==> src/rtl/blft_param.sv <==
// Parametrised bilateral filter engine. Fetches a (2R+1)x(2R+1) clamped window around each
// pixel through an address/valid handshake, accumulates range- and distance-weighted sums and
// writes the rounded weighted average back in raster order.
module blft_param #(
  parameter int unsigned IMG_W = 256,
  parameter int unsigned IMG_H = 256,
  parameter int unsigned AW    = 8,
  parameter int unsigned DW    = 8,
  parameter int unsigned R     = 2,
  parameter int unsigned WF    = 6
) (
  input  logic            clk,
  input  logic            rst,
  input  logic            start,
  input  logic [1:0]      mode,
  input  logic            in_valid,
  input  logic [DW-1:0]   in_data,
  output logic [2*AW-1:0] in_addr,
  output logic            out_valid,
  output logic [2*AW-1:0] out_addr,
  output logic [DW-1:0]   out_data,
  output logic            finish
);

  localparam int unsigned K    = 2 * R + 1;
  localparam int unsigned TW   = $clog2(K + 1);
  localparam int unsigned WW   = WF + 1;
  localparam int unsigned DENW = WF + 1 + $clog2(K * K);
  localparam int unsigned NUMW = DENW + DW;
  localparam int unsigned REMW = NUMW + 1;
  localparam int unsigned QW   = DW + 1;
  localparam int unsigned CW   = $clog2(QW + 1);

  typedef enum logic [2:0] {
    StIdle,
    StCenter,
    StAccum,
    StDivide,
    StOutput,
    StDone
  } state_e;

  state_e          state_q;
  logic [AW-1:0]   row_q, col_q;
  logic [TW-1:0]   dyi_q, dxi_q;
  logic [DW-1:0]   c_q;
  logic [1:0]      mode_q;
  logic [NUMW-1:0] num_q;
  logic [DENW-1:0] den_q;
  logic [REMW-1:0] rem_q, dsor_q;
  logic [QW-1:0]   q_q;
  logic [CW-1:0]   cnt_q;

  // Window tap address with coordinates clamped to the image (border replicate).
  function automatic logic [2*AW-1:0] tap_addr(input logic [AW-1:0] r, input logic [AW-1:0] c,
                                               input int dyi, input int dxi);
    int rr, cc;
    rr = int'(r) + dyi - int'(R);
    cc = int'(c) + dxi - int'(R);
    if (rr < 0) rr = 0;
    if (rr > int'(IMG_H) - 1) rr = int'(IMG_H) - 1;
    if (cc < 0) cc = 0;
    if (cc > int'(IMG_W) - 1) cc = int'(IMG_W) - 1;
    return {AW'(rr), AW'(cc)};
  endfunction

  logic [DW-1:0]   diff, sdiff;
  logic [2:0]      shamt;
  logic [WW-1:0]   rw, w;
  int              dy_abs, dx_abs, ndy, ndx;
  logic [NUMW-1:0] num_n;
  logic [DENW-1:0] den_n;
  logic            last_tap, last_pix, div_ge;

  // Tap weight, running sums including the current tap, and next tap position.
  always_comb begin
    diff   = (in_data > c_q) ? in_data - c_q : c_q - in_data;
    shamt  = {1'b0, mode_q} + 3'd2;
    sdiff  = diff >> shamt;
    rw     = (32'(sdiff) > WF) ? '0 : WW'((1 << WF) >> sdiff);
    dy_abs = (int'(dyi_q) >= int'(R)) ? int'(dyi_q) - int'(R) : int'(R) - int'(dyi_q);
    dx_abs = (int'(dxi_q) >= int'(R)) ? int'(dxi_q) - int'(R) : int'(R) - int'(dxi_q);
    w      = rw >> (dy_abs + dx_abs);
    num_n  = num_q + NUMW'(w) * NUMW'(in_data);
    den_n  = den_q + DENW'(w);
    if (dxi_q == TW'(K - 1)) begin
      ndx = 0;
      ndy = int'(dyi_q) + 1;
    end else begin
      ndx = int'(dxi_q) + 1;
      ndy = int'(dyi_q);
    end
    last_tap = (dxi_q == TW'(K - 1)) && (dyi_q == TW'(K - 1));
    last_pix = (row_q == AW'(IMG_H - 1)) && (col_q == AW'(IMG_W - 1));
    div_ge   = (rem_q >= dsor_q);
  end

  // Frame sequencer, window accumulation, restoring divider and registered outputs.
  always_ff @(posedge clk or negedge rst) begin
    if (!rst) begin
      state_q   <= StIdle;
      row_q     <= '0;
      col_q     <= '0;
      dyi_q     <= '0;
      dxi_q     <= '0;
      c_q       <= '0;
      mode_q    <= '0;
      num_q     <= '0;
      den_q     <= '0;
      rem_q     <= '0;
      dsor_q    <= '0;
      q_q       <= '0;
      cnt_q     <= '0;
      in_addr   <= '0;
      out_valid <= 1'b0;
      out_addr  <= '0;
      out_data  <= '0;
      finish    <= 1'b0;
    end else begin
      out_valid <= 1'b0;
      unique case (state_q)
        StIdle, StDone: begin
          if (state_q == StDone) finish <= 1'b1;
          if (start) begin
            finish  <= 1'b0;
            mode_q  <= mode;
            row_q   <= '0;
            col_q   <= '0;
            in_addr <= '0;
            state_q <= StCenter;
          end
        end
        StCenter: begin
          if (in_valid) begin
            c_q   <= in_data;
            num_q <= '0;
            den_q <= '0;
            dyi_q <= '0;
            dxi_q <= '0;
            if (mode_q == 2'd3) begin
              q_q     <= {1'b0, in_data};
              state_q <= StOutput;
            end else begin
              in_addr <= tap_addr(row_q, col_q, 0, 0);
              state_q <= StAccum;
            end
          end
        end
        StAccum: begin
          if (in_valid) begin
            num_q <= num_n;
            den_q <= den_n;
            if (last_tap) begin
              // Fold the rounding half-divisor into the dividend up front.
              rem_q   <= REMW'(num_n) + REMW'(den_n >> 1);
              dsor_q  <= REMW'(den_n) << DW;
              q_q     <= '0;
              cnt_q   <= '0;
              state_q <= StDivide;
            end else begin
              dyi_q   <= TW'(ndy);
              dxi_q   <= TW'(ndx);
              in_addr <= tap_addr(row_q, col_q, ndy, ndx);
            end
          end
        end
        StDivide: begin
          if (div_ge) rem_q <= rem_q - dsor_q;
          q_q    <= {q_q[QW-2:0], div_ge};
          dsor_q <= dsor_q >> 1;
          cnt_q  <= cnt_q + 1'b1;
          if (cnt_q == CW'(QW - 1)) state_q <= StOutput;
        end
        StOutput: begin
          out_valid <= 1'b1;
          out_data  <= q_q[QW-1] ? '1 : q_q[DW-1:0];
          out_addr  <= {row_q, col_q};
          if (last_pix) begin
            state_q <= StDone;
          end else begin
            if (col_q == AW'(IMG_W - 1)) begin
              col_q   <= '0;
              row_q   <= row_q + 1'b1;
              in_addr <= {row_q + 1'b1, {AW{1'b0}}};
            end else begin
              col_q   <= col_q + 1'b1;
              in_addr <= {row_q, col_q + 1'b1};
            end
            state_q <= StCenter;
          end
        end
        default: state_q <= StIdle;
      endcase
    end
  end

endmodule

==> config.mk <==
export PLATFORM = ihp-sg13g2
export DESIGN_NAME = blft_param
export DESIGN_NICKNAME = d
export VERILOG_FILES = /design/src/rtl/blft_param.sv
export SDC_FILE = /design/constraint.sdc
export NUM_CORES = 1
export LEC_CHECK = 0
export BUFFER_PORTS_ARGS = -buffer_cell sg13g2_buf_2
export CORE_ASPECT_RATIO = 1.25
export CORE_UTILIZATION = 38
export DETAILED_ROUTE_END_ITERATION = 6
export SETUP_SLACK_MARGIN = 0.5
export SYNTH_ARGS = -nofsm -noshare
export SYNTH_HDL_FRONTEND = slang
export SYNTH_SLANG_ARGS = --single-unit
export TNS_END_PERCENT = 100
==> constraint.sdc <==
create_clock -name clk -period 5.2 [get_ports clk]
set_input_delay 0.26 -clock clk [delete_from_list [all_inputs] [get_ports clk]]
set_output_delay 0.26 -clock clk [all_outputs]
set_load 0.1 [all_outputs]
After elaboration in Yosys (flattened, before gate mapping). Index checks and enable logic that the tools add are counted.

Bits in registers: 164.

Eq/ne operators: 22. Shift-type cells: 3. Reduce and logical (&&, ||, !) cells: 22. $add $sub $neg: 23. Mux-type cells: 81. Order comparisons: 13. Multiply operators: 1.

Operator list (number): two-way mux 32 bit (18); greater-than comparator 32 x 9 -> 1 bit (second input constant) (4); two-way mux 16 bit (7); two-way mux 21 bit (5); two-way mux 8 bit (11); case mux 21 bit (2 select lines) (2); case mux 16 bit (4 select lines) (1); two-way mux 20 bit (2); case mux 20 bit (2 select lines) (1); two-way mux 3 bit (12); two-way mux 9 bit (4); adder 32 bit (1); case mux 8 bit (2 select lines) (2); >> shifter 7 x 32 -> 7 bit (1); case mux 9 bit (3 select lines) (1); two-way mux 12 bit (2); case mux 12 bit (2 select lines) (1); != test 2 bit (second input constant) (11); adder 20 x 11 -> 21 bit (1); >= comparator 21 bit (1); subtractor 21 bit (1); adder 20 x 15 -> 20 bit (1); less-than comparator 10 x 1 -> 1 bit (second input constant) (2); subtractor 9 x 2 -> 10 bit (second input constant) (2); 40 further kinds (71).

Logic depth before layout (Yosys ltp). Gate-level depths: netlist of the first run.

Word-level depth: 14. Gate-level depth with buffers: 41. Mapped depth without buffers: 25.

Least setup slack after synthesis of the first run. OpenSTA, ideal clock, no wires.

Path type: input port to flip-flop. From: in in_data[5]. To: reg rem_q[20]. Arrival time: 4263 ps. Buffers on the path: 13. Setup time: 129 ps. Data required time: 5071 ps. Stages: 38. Path slack: 808 ps. Path through: buf_8 -> xor2_1 -> nor2_2 -> nand4_1 -> buf_4 -> a21o_2 -> buf_8 -> a221oi_1 -> buf_2 -> mux2_1 -> nor4_2 -> or2_1 -> buf_4 -> or3_1 -> buf_2 -> a21oi_1 -> buf_4 -> a221oi_1 -> (+2 left out) -> buf_2 -> xnor2_1 -> buf_2 -> and3_1 -> buf_2 -> nor4_2 -> nand3_1 -> nand3_1 -> buf_2 -> a21o_1 -> a221oi_1 -> nor2b_2 -> buf_4 -> and3_2 -> buf_4 -> xor2_1 -> nand4_1 -> o21ai_1.

Longest elaborated chain between the ends: 12. Elaborated cells on any way between the ends: 16.

Ends and longest elaborated chain: from (decl) (RTL line 17) `input logic [DW-1:0] in_data,`; subtractor 8 bit or greater-than comparator 8 bit (tied branches) (RTL line 77) `diff = (in_data > c_q) ? in_data - c_q : c_q - in_data;`; two-way mux 8 bit (RTL line 77); >> shifter 8 x 3 -> 8 bit (RTL line 79) `sdiff = diff >> shamt;`; greater-than comparator 8 x 3 -> 1 bit or >> shifter 7 x 8 -> 7 bit (tied branches) (RTL line 80) `rw = (32'(sdiff) > WF) ? '0 : WW'((1 << WF) >> sdiff);`; two-way mux 7 bit (RTL line 80); >> shifter 7 x 32 -> 7 bit (RTL line 83) `w = rw >> (dy_abs + dx_abs);`; multiplier 7 x 8 -> 15 bit (RTL line 84) `num_n = num_q + NUMW'(w) * NUMW'(in_data);`; adder 20 x 15 -> 20 bit (RTL line 84); adder 20 x 11 -> 21 bit * (RTL line 155) `rem_q <= REMW'(num_n) + REMW'(den_n >> 1);`; two-way mux 21 bit * (RTL line 153) `if (last_tap) begin`; two-way mux 21 bit * (RTL line 150) `if (in_valid) begin`; case mux 21 bit (2 select lines) * (RTL line 121) `unique case (state_q)`; to (signal assigned) (RTL line 155); to (signal assigned) (RTL line 168) `if (div_ge) rem_q <= rem_q - dsor_q;`; to (decl) (RTL line 50) `logic [REMW-1:0] rem_q, dsor_q;`.

Mark *: on every way between the ends. The rest lies on a longest branch, timed or not. The select of a mux whose other input is x is not followed. A chain may end at the register's enable or synchronous reset.

Worst setup path after layout of the first run.
From: reg c_q[2]. To: reg rem_q[11].

Longest elaborated chain between the ends: 12. Elaborated cells on any way between the ends: 16.

Ends and longest elaborated chain: from (decl) (RTL line 46) `logic [DW-1:0] c_q;`; from (signal assigned) (RTL line 135) `c_q <= in_data;`; subtractor 8 bit or greater-than comparator 8 bit (tied branches) (RTL line 77); two-way mux 8 bit * (RTL line 77); >> shifter 8 x 3 -> 8 bit * (RTL line 79); greater-than comparator 8 x 3 -> 1 bit or >> shifter 7 x 8 -> 7 bit (tied branches) (RTL line 80); two-way mux 7 bit * (RTL line 80); >> shifter 7 x 32 -> 7 bit * (RTL line 83); multiplier 7 x 8 -> 15 bit (RTL line 84); adder 20 x 15 -> 20 bit (RTL line 84); adder 20 x 11 -> 21 bit * (RTL line 155); two-way mux 21 bit * (RTL line 153); two-way mux 21 bit * (RTL line 150); case mux 21 bit (2 select lines) * (RTL line 121).

Marks and branches as above.

==> results of run 1 <==
## cell usage after synthesis (23+ instances only)
master | count | area [um2]
xnor2_1 | 98 | 1420
a21o_1 | 50 | 635
buf_1 | 208 | 1510
nor2_1 | 159 | 1150
nor2b_1 | 38 | 345
nand3_1 | 66 | 599
dfrbpq_1 | 163 | 7990
or2_1 | 23 | 209
nand2_1 | 162 | 1180
inv_1 | 114 | 621
a221oi_1 | 53 | 769
a21oi_1 | 140 | 1270
o21ai_1 | 268 | 2430
buf_2 | 47 | 426
a22oi_1 | 88 | 955
mux2_1 | 28 | 508
xor2_1 | 30 | 435
nor3_1 | 54 | 490
buf_4 | 23 | 334
and2_1 | 48 | 435
nand4_1 | 30 | 327
nand2b_1 | 55 | 499
## state kept, by name, indices dropped and copies added, names as in the netlist, 4 cells and up
signal / cells
out_data: 8
row_q: 8
in_addr: 16
rem_q: 21
cnt_q: 4
col_q: 8
den_q: 12
out_addr: 16
dsor_q: 20
c_q: 8
q_q: 9
num_q: 20
## power by group through the flow
stage	combinational [mW]	sequential [mW]	clock (mW)
after floorplan	3.30	2.67	0
after detailed placement	4.19	2.47	0
after CTS	4.35	2.46	1.90
after global routing	5.14	2.50	1.96
final	4.71	2.46	1.89
after global placement	4.10	2.46	0
## per-stage QoR
stage                     instances  worst slack, ps  cell area [um2]  power [mW]
after floorplan                2070              808            26400        5.97
after global placement         2013              131            25600        6.56
after detailed placement       2013             12.4            25600        6.66
after CTS                      2111              501            28200        8.71
after global routing           2210              175            29100        9.60
final                          2210              434            29100        9.06
## worst paths after layout
| kind | to |
|---|---|
| min reg2reg | out_addr[15]$_DFFE_PN0P_ |
| max in group asynchronous | num_q[9]$_DFFE_PN0P_ |
| min | mode_q[0]$_DFFE_PN0P_ |
| max | rem_q[11]$_DFFE_PN0P_ |
| max reg2reg | rem_q[11]$_DFFE_PN0P_ |
| min in group asynchronous | q_q[0]$_DFFE_PN0P_ |
## cell type report
cell class	instances	area (um2)	share of cell area, %
clock buffers	49	2220	7.63
clock inverters	3	16.3	0.0561
inverters	117	642	2.21
multi-input cells	1496	15200	52.4
flip-flops and latches	163	7990	27.4
repair buffers	382	3000	10.3
## worst min-delay path, stage by stage
cell and delay (ps):
buf_2 60, nand2_1 30, o21ai_1 40
## per-layer routing
metal / vias to the layer above / global-route usage (%)
Metal5: - / 0
Metal2: 6901 / 22.2
Metal3: 720 / 11.8
Metal1: 7447 / -
Metal4: 6 / 0.589
## placed cells by master (no fill, tap or decap), types with 15 or more instances in the layout
master / netlist / final
buf_16: 2 / 49
and2_1: 48 / 46
nor2b_1: 38 / 37
nand3_1: 66 / 66
nand2_1: 162 / 157
o21ai_1: 268 / 268
a21oi_2: 10 / 15
xnor2_1: 98 / 98
nor2_1: 159 / 155
xor2_1: 30 / 30
buf_2: 47 / 91
and3_1: 18 / 18
dfrbpq_1: 163 / 158
buf_1: 208 / 286
a21o_1: 50 / 47
or2_1: 23 / 22
a22oi_1: 88 / 88
a221oi_1: 53 / 53
mux2_1: 28 / 27
nor3_1: 54 / 52
inv_1: 114 / 117
a21oi_1: 140 / 135
nand2b_1: 55 / 54
nand4_1: 30 / 30
## cells by family (layout without fill, tap and decap cells)
kind of cell | after synthesis | after routing | synth area share, %
buffers and inverters | 411 | 551 | 12.6
XOR/XNOR | 128 | 128 | 7.03
AND/OR/NAND/NOR | 729 | 729 | 24.6
flip-flops | 163 | 163 | 30.2
multiplexers | 29 | 29 | 2.07
AO/OA/AOI/OAI | 610 | 610 | 23.5
## repair_timing
item                                    CTS  global route
endpoints found under the setup margin   18            31
setup buffers                            46            99
pin swaps                                27            64
gates resized for setup                   9            45
==> qor.yml, run 1 <==
period_needed_ps: 4770
synthCells: 2070
min-delay-start: "mode[0]"
crit_fanout: 7
drv_cap: 0
final-hold-violation-count: 0
port-buffer-count: 55
crit_slowest_cell: "dfrbpq_2"
vdd_drop_max_uv: 5990
dr_total_vias: 15100
crit_cells: 36
p_int_mw: 5.35
post-route-util_pct: 42.5
cp_top_family: "compound AO/OA/AOI/OAI gates"
antenna_found_initial: 0
wl_metal3_mm: 23.0
nFillCells: 4277
numClockSinks: 163
n_antenna_cell: 0
pwr-share-seq_pct: 27.2
drcViolationCount: 0
power_frac_comb_pct: 52.0
r2r_start: "c_q[2]$_DFFE_PN0P_"
switchingPower_mw: 3.71
switching_share_pct: 41.0
synth_nets: 2084
syn_avg_cell_area_um2: 12.8
hold_slack_ps: 128
grt_pass1_vias: 13900
power.density_mw_per_mm2: 311
postCtsHoldBufs: 0
violations: "fanout limit"
synthDistinctLibCells: 42
hpwl_mm: 44.8
cts_max_path_buffers: 3
synth_ff_type: "dfrbpq_1"
cts_max_level: 5
finClkSkew_ps: 20.4
crit_path_max_incr_delay_ps: 220
reg2reg_slack_ps: 430
crit_top_cell: "buf_1"
cts-root-buf: "buf_16"
critPathLaunchType: "register"
ioPinCount: 56
vias_per_cell: 6.82
ys_seq_area_share_pct: 30.2
fin_tns_setup_ps: 0
critical_path_arrival_ps: 4910
required_ps: 5350
maxSlewViolCount: 0
hold_path.class: "in -> reg"
routedWlPerCell_um: 26.5
dr.pass1.iters: 5
ff2ff_path_depth: 36
start_util_pct: 38.6
tightest_slew_ps: 807
insertion_delay_ps: 300
crit_buf_inv: 13
drt-metal2-wl_mm: 30.9
n_tap_cell: 0
grt_pass1_wl_mm: 90.9
crit_path_end_kind: "register"
path_class: "reg -> reg"
syn_area_mm2: 0.0264
outcome: "finished, violations left"
ys_seq_elements: 163
place_congestion: 0.503
grt_max_degree: 17
drtAntennaViolNets: 0
yosysWarnings: 1
rows: 77
setup_viol: 0
fp.dieArea_mm2: 0.0894
gr-total-overflow: 0
gr-usage-all-layers_pct: 8.37
highest_layer: "Metal5"
period_share_pct: 91.6
core_area_mm2: 0.0686
cts_tree: "done"
leakagePower_nw: 2630
numCtsBuffers: 49
syn_to_final_growth_pct: 10.1
hold_depth: 3
crit_start: "c_q[2]$_DFFE_PN0P_"
rsz0062_at_grt: "true"
path_clk_slew_ps: 20
final_net_count: 2223
drive_above_1_share_pct: 10.1
fmax_mhz: 210
slew_headroom_pct: 67.8
die_x_um: 271
metal4WireLength_mm: 4.72
totalWireLength_mm: 58.6
power_frac_clock_pct: 20.8
drt-initial-drc-count: 1263
drv_fanout: 1
die_h_um: 330
Note: power is estimated with default switching activity, not from simulation.
==> run 2: changes to the inputs <==
--- a/config.mk
+++ b/config.mk
@@ -7,8 +7,10 @@
 export LEC_CHECK = 0
 export BUFFER_PORTS_ARGS = -buffer_cell sg13g2_buf_2
 export CORE_ASPECT_RATIO = 1.25
-export CORE_UTILIZATION = 38
+export CORE_UTILIZATION = 55
+export CTS_BUF_LIST = sg13g2_buf_8
 export DETAILED_ROUTE_END_ITERATION = 6
+export PLACE_DENSITY = 0.73
 export SETUP_SLACK_MARGIN = 0.5
 export SYNTH_ARGS = -nofsm -noshare
 export SYNTH_HDL_FRONTEND = slang
==> run 2 against run 1 <==
Against the previous run: combinational power grew 0.8%; the run still ends with fanout limit unresolved; register-to-register slack gained 97 ps; die area shrank 28%; non-clock buffer count shrank 6; fmax grew 2.1%; core utilization grew 17 points; critical path depth shrank 5; clock skew shrank 10 ps; largest cell class unchanged; wire length shrank 3.3%.
==> qor.yml, run 2 (synthesis gave the netlist of run 1 again) <==
grt_max_degree: 17
max_flop_register: "rem_q"
tightest_slew_ps: 659
r2r_start: "c_q[4]$_DFFE_PN0P_"
finClkSkew_ps: 10.2
numClockSinks: 163
crit_start: "c_q[4]$_DFFE_PN0P_"
rsz0062_at_grt: "true"
gr-usage-all-layers_pct: 11.0
drv_fanout: 1
final-hold-violation-count: 0
largest_register_ffs: 21
setup_viol: 0
cts-root-buf: "buf_8"
postCtsHoldBufs: 0
grt_pass1_wl_mm: 86.5
power.density_mw_per_mm2: 295
port-buffer-count: 55
drive_above_1_share_pct: 11.3
antenna_found_initial: 0
required_ps: 5360
drv_cap: 0
fmax_mhz: 214
rows: 64
vias_per_cell: 6.93
cts_max_level: 5
numCtsBuffers: 49
slew_headroom_pct: 73.7
hpwl_mm: 42.5
reg2reg_slack_ps: 530
cts_tree: "done"
period_needed_ps: 4670
drtAntennaViolNets: 0
largest_registers: "rem_q (21), dsor_q (20), num_q (20)"
start_util_pct: 55.8
crit_slowest_cell: "a221oi_1"
fin_tns_setup_ps: 0
core_area_mm2: 0.0474
p_int_mw: 4.68
r2r_end: "rem_q[11]$_DFFE_PN0P_"
dr_total_vias: 15300
path_clk_slew_ps: 30
path_class: "reg -> reg"
die_x_um: 231
n_antenna_cell: 0
switchingPower_mw: 3.60
pwr-share-seq_pct: 29.6
switching_share_pct: 43.5
place_congestion: 0.537
dr.pass1.iters: 5
crit_fanout: 5
hold_path.class: "in -> reg"
leakagePower_nw: 1340
critical_path_arrival_ps: 4830
gr-total-overflow: 0
die_h_um: 280
final_net_count: 2217
n_tap_cell: 0
insertion_delay_ps: 310
drcViolationCount: 0
drt-initial-drc-count: 1354
violations: "fanout limit"
cts_max_path_buffers: 3
ff2ff_path_depth: 31
routedWlPerCell_um: 25.7
power_frac_clock_pct: 13.0
power_frac_comb_pct: 57.3
outcome: "finished, violations left"
vdd_drop_max_uv: 4040
grt_pass1_vias: 13600
syn_to_final_growth_pct: 6.05
totalWireLength_mm: 56.7
ioPinCount: 56
layout_common_cells: "o21ai_1, buf_1, nand2_1"
period_share_pct: 89.8
crit_path_end_kind: "register"
crit_path_max_incr_delay_ps: 250
critPathLaunchType: "register"
fp.dieArea_mm2: 0.0648
hold_slack_ps: 125
crit_path_end: "rem_q[11]$_DFFE_PN0P_"
maxSlewViolCount: 0
==> run 2: cell count changes in the layout (fill, tap and decap cells not counted), sizes merged <==
cell | before | now
buf | 431 | 425
==> run 2: what timing repair did <==
item | in CTS | in global routing
endpoints found under the setup margin | 18 | 21
resized for setup | 8 | 62
setup buffers | 36 | 114
pin swaps | 24 | 87
==> run 2: worst min path at each step <==
stage / start / to / cells after the start
6_report: mode[1] / mode_q[1]$_DFFE_PN0P_ / 3
5_1_grt: mode[1] / mode_q[1]$_DFFE_PN0P_ / 3
4_1_cts: mode[0] / mode_q[0]$_DFFE_PN0P_ / 3
3_5_place_dp: out_addr[7]$_DFFE_PN0P_ / out_addr[7]$_DFFE_PN0P_ / 2
3_3_place_gp: out_addr[3]$_DFFE_PN0P_ / out_addr[3]$_DFFE_PN0P_ / 2
2_1_floorplan: num_q[11]$_DFFE_PN0P_ / num_q[11]$_DFFE_PN0P_ / 2
==> run 2: per-stage QoR <==
| step | util [%] | power, mW | instances | cell area (um2) | setup slack, ps |
|---|---|---|---|---|---|
| floorplan | - | 5.97 | 2070 | 26400 | 808 |
| global placement | 53.8 | 6.48 | 2002 | 25500 | 86.4 |
| detailed placement | 53.8 | 6.58 | 2002 | 25500 | -60.5 |
| CTS | 57.0 | 7.79 | 2090 | 27000 | 506 |
| global route | 59.2 | 8.79 | 2204 | 28000 | 275 |
| finish | 59.2 | 8.28 | 2204 | 28000 | 531 |
==> run 2: cell type report <==
type / count / area (um2)
clock buffers: 49 / 1160
clock inverters: 3 / 16.3
inverters: 117 / 642
fillers: 2647 / 19300
repair buffers: 376 / 2950
flip-flops and latches: 163 / 8000
multi-input cells: 1496 / 15300
==> run 2: worst max-delay path: cells and delay by family (launching register included) <==
family / cells / cell delay [ps]
compound gates: 11 / 1680
xor+xnor: 1 / 120
buf+inv: 7 / 870
flops: 1 / 220
mux: 1 / 190
simple gates: 11 / 1410
==> run 2: layer usage <==
metal / vias up / wire length, um / track usage [%]
Metal4: 15 / 5180 / 0.779
Metal3: 861 / 22700 / 15.4
Metal1: 7426 / - / -
Metal2: 6973 / 28700 / 29.6
Metal5: - / 43 / 0
==> run 2: power groups by stage <==
stage	Clock, mW	Sequential (mW)	Combinational (mW)
floorplan	0	2.67	3.30
global route	1.14	2.49	5.15
finish	1.08	2.46	4.75
detailed placement	0	2.46	4.12
CTS	1.08	2.45	4.25
global placement	0	2.46	4.02
==> run 3: changes to the inputs <==
--- a/config.mk
+++ b/config.mk
@@ -6,11 +6,11 @@
 export NUM_CORES = 1
 export LEC_CHECK = 0
 export BUFFER_PORTS_ARGS = -buffer_cell sg13g2_buf_2
-export CORE_ASPECT_RATIO = 1.25
+export CORE_ASPECT_RATIO = 0.8
 export CORE_UTILIZATION = 55
 export CTS_BUF_LIST = sg13g2_buf_8
 export DETAILED_ROUTE_END_ITERATION = 6
-export PLACE_DENSITY = 0.73
+export PLACE_DENSITY_LB_ADDON = 0.2
 export SETUP_SLACK_MARGIN = 0.5
 export SYNTH_ARGS = -nofsm -noshare
 export SYNTH_HDL_FRONTEND = slang
==> run 3 against run 2 <==
Against the previous run: the run still ends with fanout limit unresolved; via count fell by 0.67%; critical path depth rose by 1; worst hold slack got worse by 14 ps; sequential share of layout area fell by 0.18 points; final cell count rose by 0.54%; combinational power rose by 3%; fmax rose by 1.3%.
==> qor.yml, run 3 (synthesis gave the netlist of run 1 again) <==
dr.pass1.iters: 5
final_net_count: 2229
hold_slack_ps: 111
nFillCells: 2614
layout_common_cells: "buf_1, o21ai_1, nand2_1"
rows: 51
dr_total_vias: 15200
drive_above_1_share_pct: 11.2
crit_slowest_cell: "or4_1"
rsz0062_at_grt: "true"
maxSlewViolCount: 0
crit_path_max_incr_delay_ps: 280
ioPinCount: 56
period_share_pct: 88.6
setup_viol: 0
cts_max_path_buffers: 3
fp.dieArea_mm2: 0.0648
antenna_found_initial: 0
finClkSkew_ps: 10.5
die_h_um: 231
critical_path_arrival_ps: 4770
cts_tree: "done"
highest_layer: "Metal5"
crit_fanout: 8
drcViolationCount: 0
n_tap_cell: 0
largest_registers: "rem_q (21), dsor_q (20), num_q (20)"
hold_path.class: "in -> reg"
path_class: "reg -> reg"
grt_pass1_wl_mm: 90.4
largest_register_ffs: 21
start_util_pct: 56.0
critPathLaunchType: "register"
die_x_um: 280
cts_max_level: 5
postCtsHoldBufs: 0
total_power_mw: 8.44
syn_to_final_growth_pct: 6.73
required_ps: 5370
max_flop_register: "rem_q"
numClockSinks: 163
path_clk_slew_ps: 30
port-buffer-count: 55
fmax_mhz: 217
final_common_cell: "buf_1"
dpl.cell_count: 2001
leakagePower_nw: 1320
crit_top_cell: "buf_1"
totalWireLength_mm: 59.1
wl_metal3_mm: 28.0
core_area_mm2: 0.0472
crit_path_end_kind: "register"
gr-total-overflow: 0
vdd_drop_max_uv: 6390
gr-usage-all-layers_pct: 11.4
grt_max_degree: 17
grt_pass1_vias: 14100
routedWlPerCell_um: 26.7
numCtsBuffers: 49
metal4WireLength_mm: 3.65
drtAntennaViolNets: 0
vias_per_cell: 6.85
instances_no_fill: 2216
insertion_delay_ps: 310
drv_cap: 0
drt-initial-drc-count: 1398
final-hold-violation-count: 0
tightest_slew_ps: 934
power.density_mw_per_mm2: 299
drt-metal2-wl_mm: 27.1
violations: "fanout limit"
slew_headroom_pct: 62.7
post-route-util_pct: 59.8
period_needed_ps: 4610
place_congestion: 0.519
outcome: "finished, violations left"
n_antenna_cell: 0
drv_fanout: 1
hpwl_mm: 44.2
cts-root-buf: "buf_8"
==> run 3: cell count changes in the layout (fill, tap and decap cells not counted), sizes merged <==
cell / before / now
buf: 425 / 437
==> run 3: path summary, 6_finish.rpt <==
| check | startpoint | endpoint | slack (ps) | cells after the start |
|---|---|---|---|---|
| max in group asynchronous | rst | in_addr[10]$_DFFE_PN0P_ | 3610 | 7 |
| worst min register to register | out_addr[1]$_DFFE_PN0P_ | out_addr[1]$_DFFE_PN0P_ | 280 | 2 |
| worst min-delay path | mode[0] | mode_q[0]$_DFFE_PN0P_ | 110 | 3 |
| min in group asynchronous | rst | num_q[8]$_DFFE_PN0P_ | 220 | 1 |
| worst max-delay path | c_q[3]$_DFFE_PN0P_ | rem_q[11]$_DFFE_PN0P_ | 590 | 32 |
| worst max register to register | c_q[3]$_DFFE_PN0P_ | rem_q[11]$_DFFE_PN0P_ | 590 | 32 |
==> run 3: metrics by stage <==
step                TNS (ps)  instance area (um2)  setup WS, ps
finish                     0                28200           592
global route               0                28200           286
CTS                        0                27000           517
detailed placement     -60.2                25500         -30.1
global placement           0                25500           187
floorplan                  0                26400           808
==> run 3: per-layer routing <==
layer   vias to the layer above  GRT usage (%)
Metal5                        -          0.134
Metal4                       37          0.358
Metal3                      673           20.1
Metal2                     7029           25.4
Metal1                     7433              -
==> run 3: where the power goes <==
part	switching [mW]	total, mW	internal, mW
logic	3.09	4.88	1.79
registers	0.226	2.46	2.24
clock network	0.402	1.09	0.691
total	3.72	8.44	4.72
==> run 3: cell type report <==
class / count / area [um2] / area share (%)
clock inverters: 3 / 16.3 / 0.0578
multi-input cells: 1496 / 15300 / 54.3
repair buffers: 388 / 3080 / 10.9
flip-flops and latches: 163 / 8000 / 28.3
clock buffers: 49 / 1160 / 4.09
inverters: 117 / 642 / 2.28
==> run 3: critical path: cells and delay by family (launching register included) <==
family / cells / cell delay [ps]
simple gates: 11 / 1550
compound gates: 10 / 1510
buf+inv: 8 / 800
flops: 1 / 210
mux: 1 / 180
xor+xnor: 2 / 220
==> run 3: what timing repair did <==
action	in CTS	in global routing
endpoints found under the setup margin	18	21
resized for setup	10	70
pin swaps	28	96
endpoints found under the hold margin	0	0
setup buffers	41	122
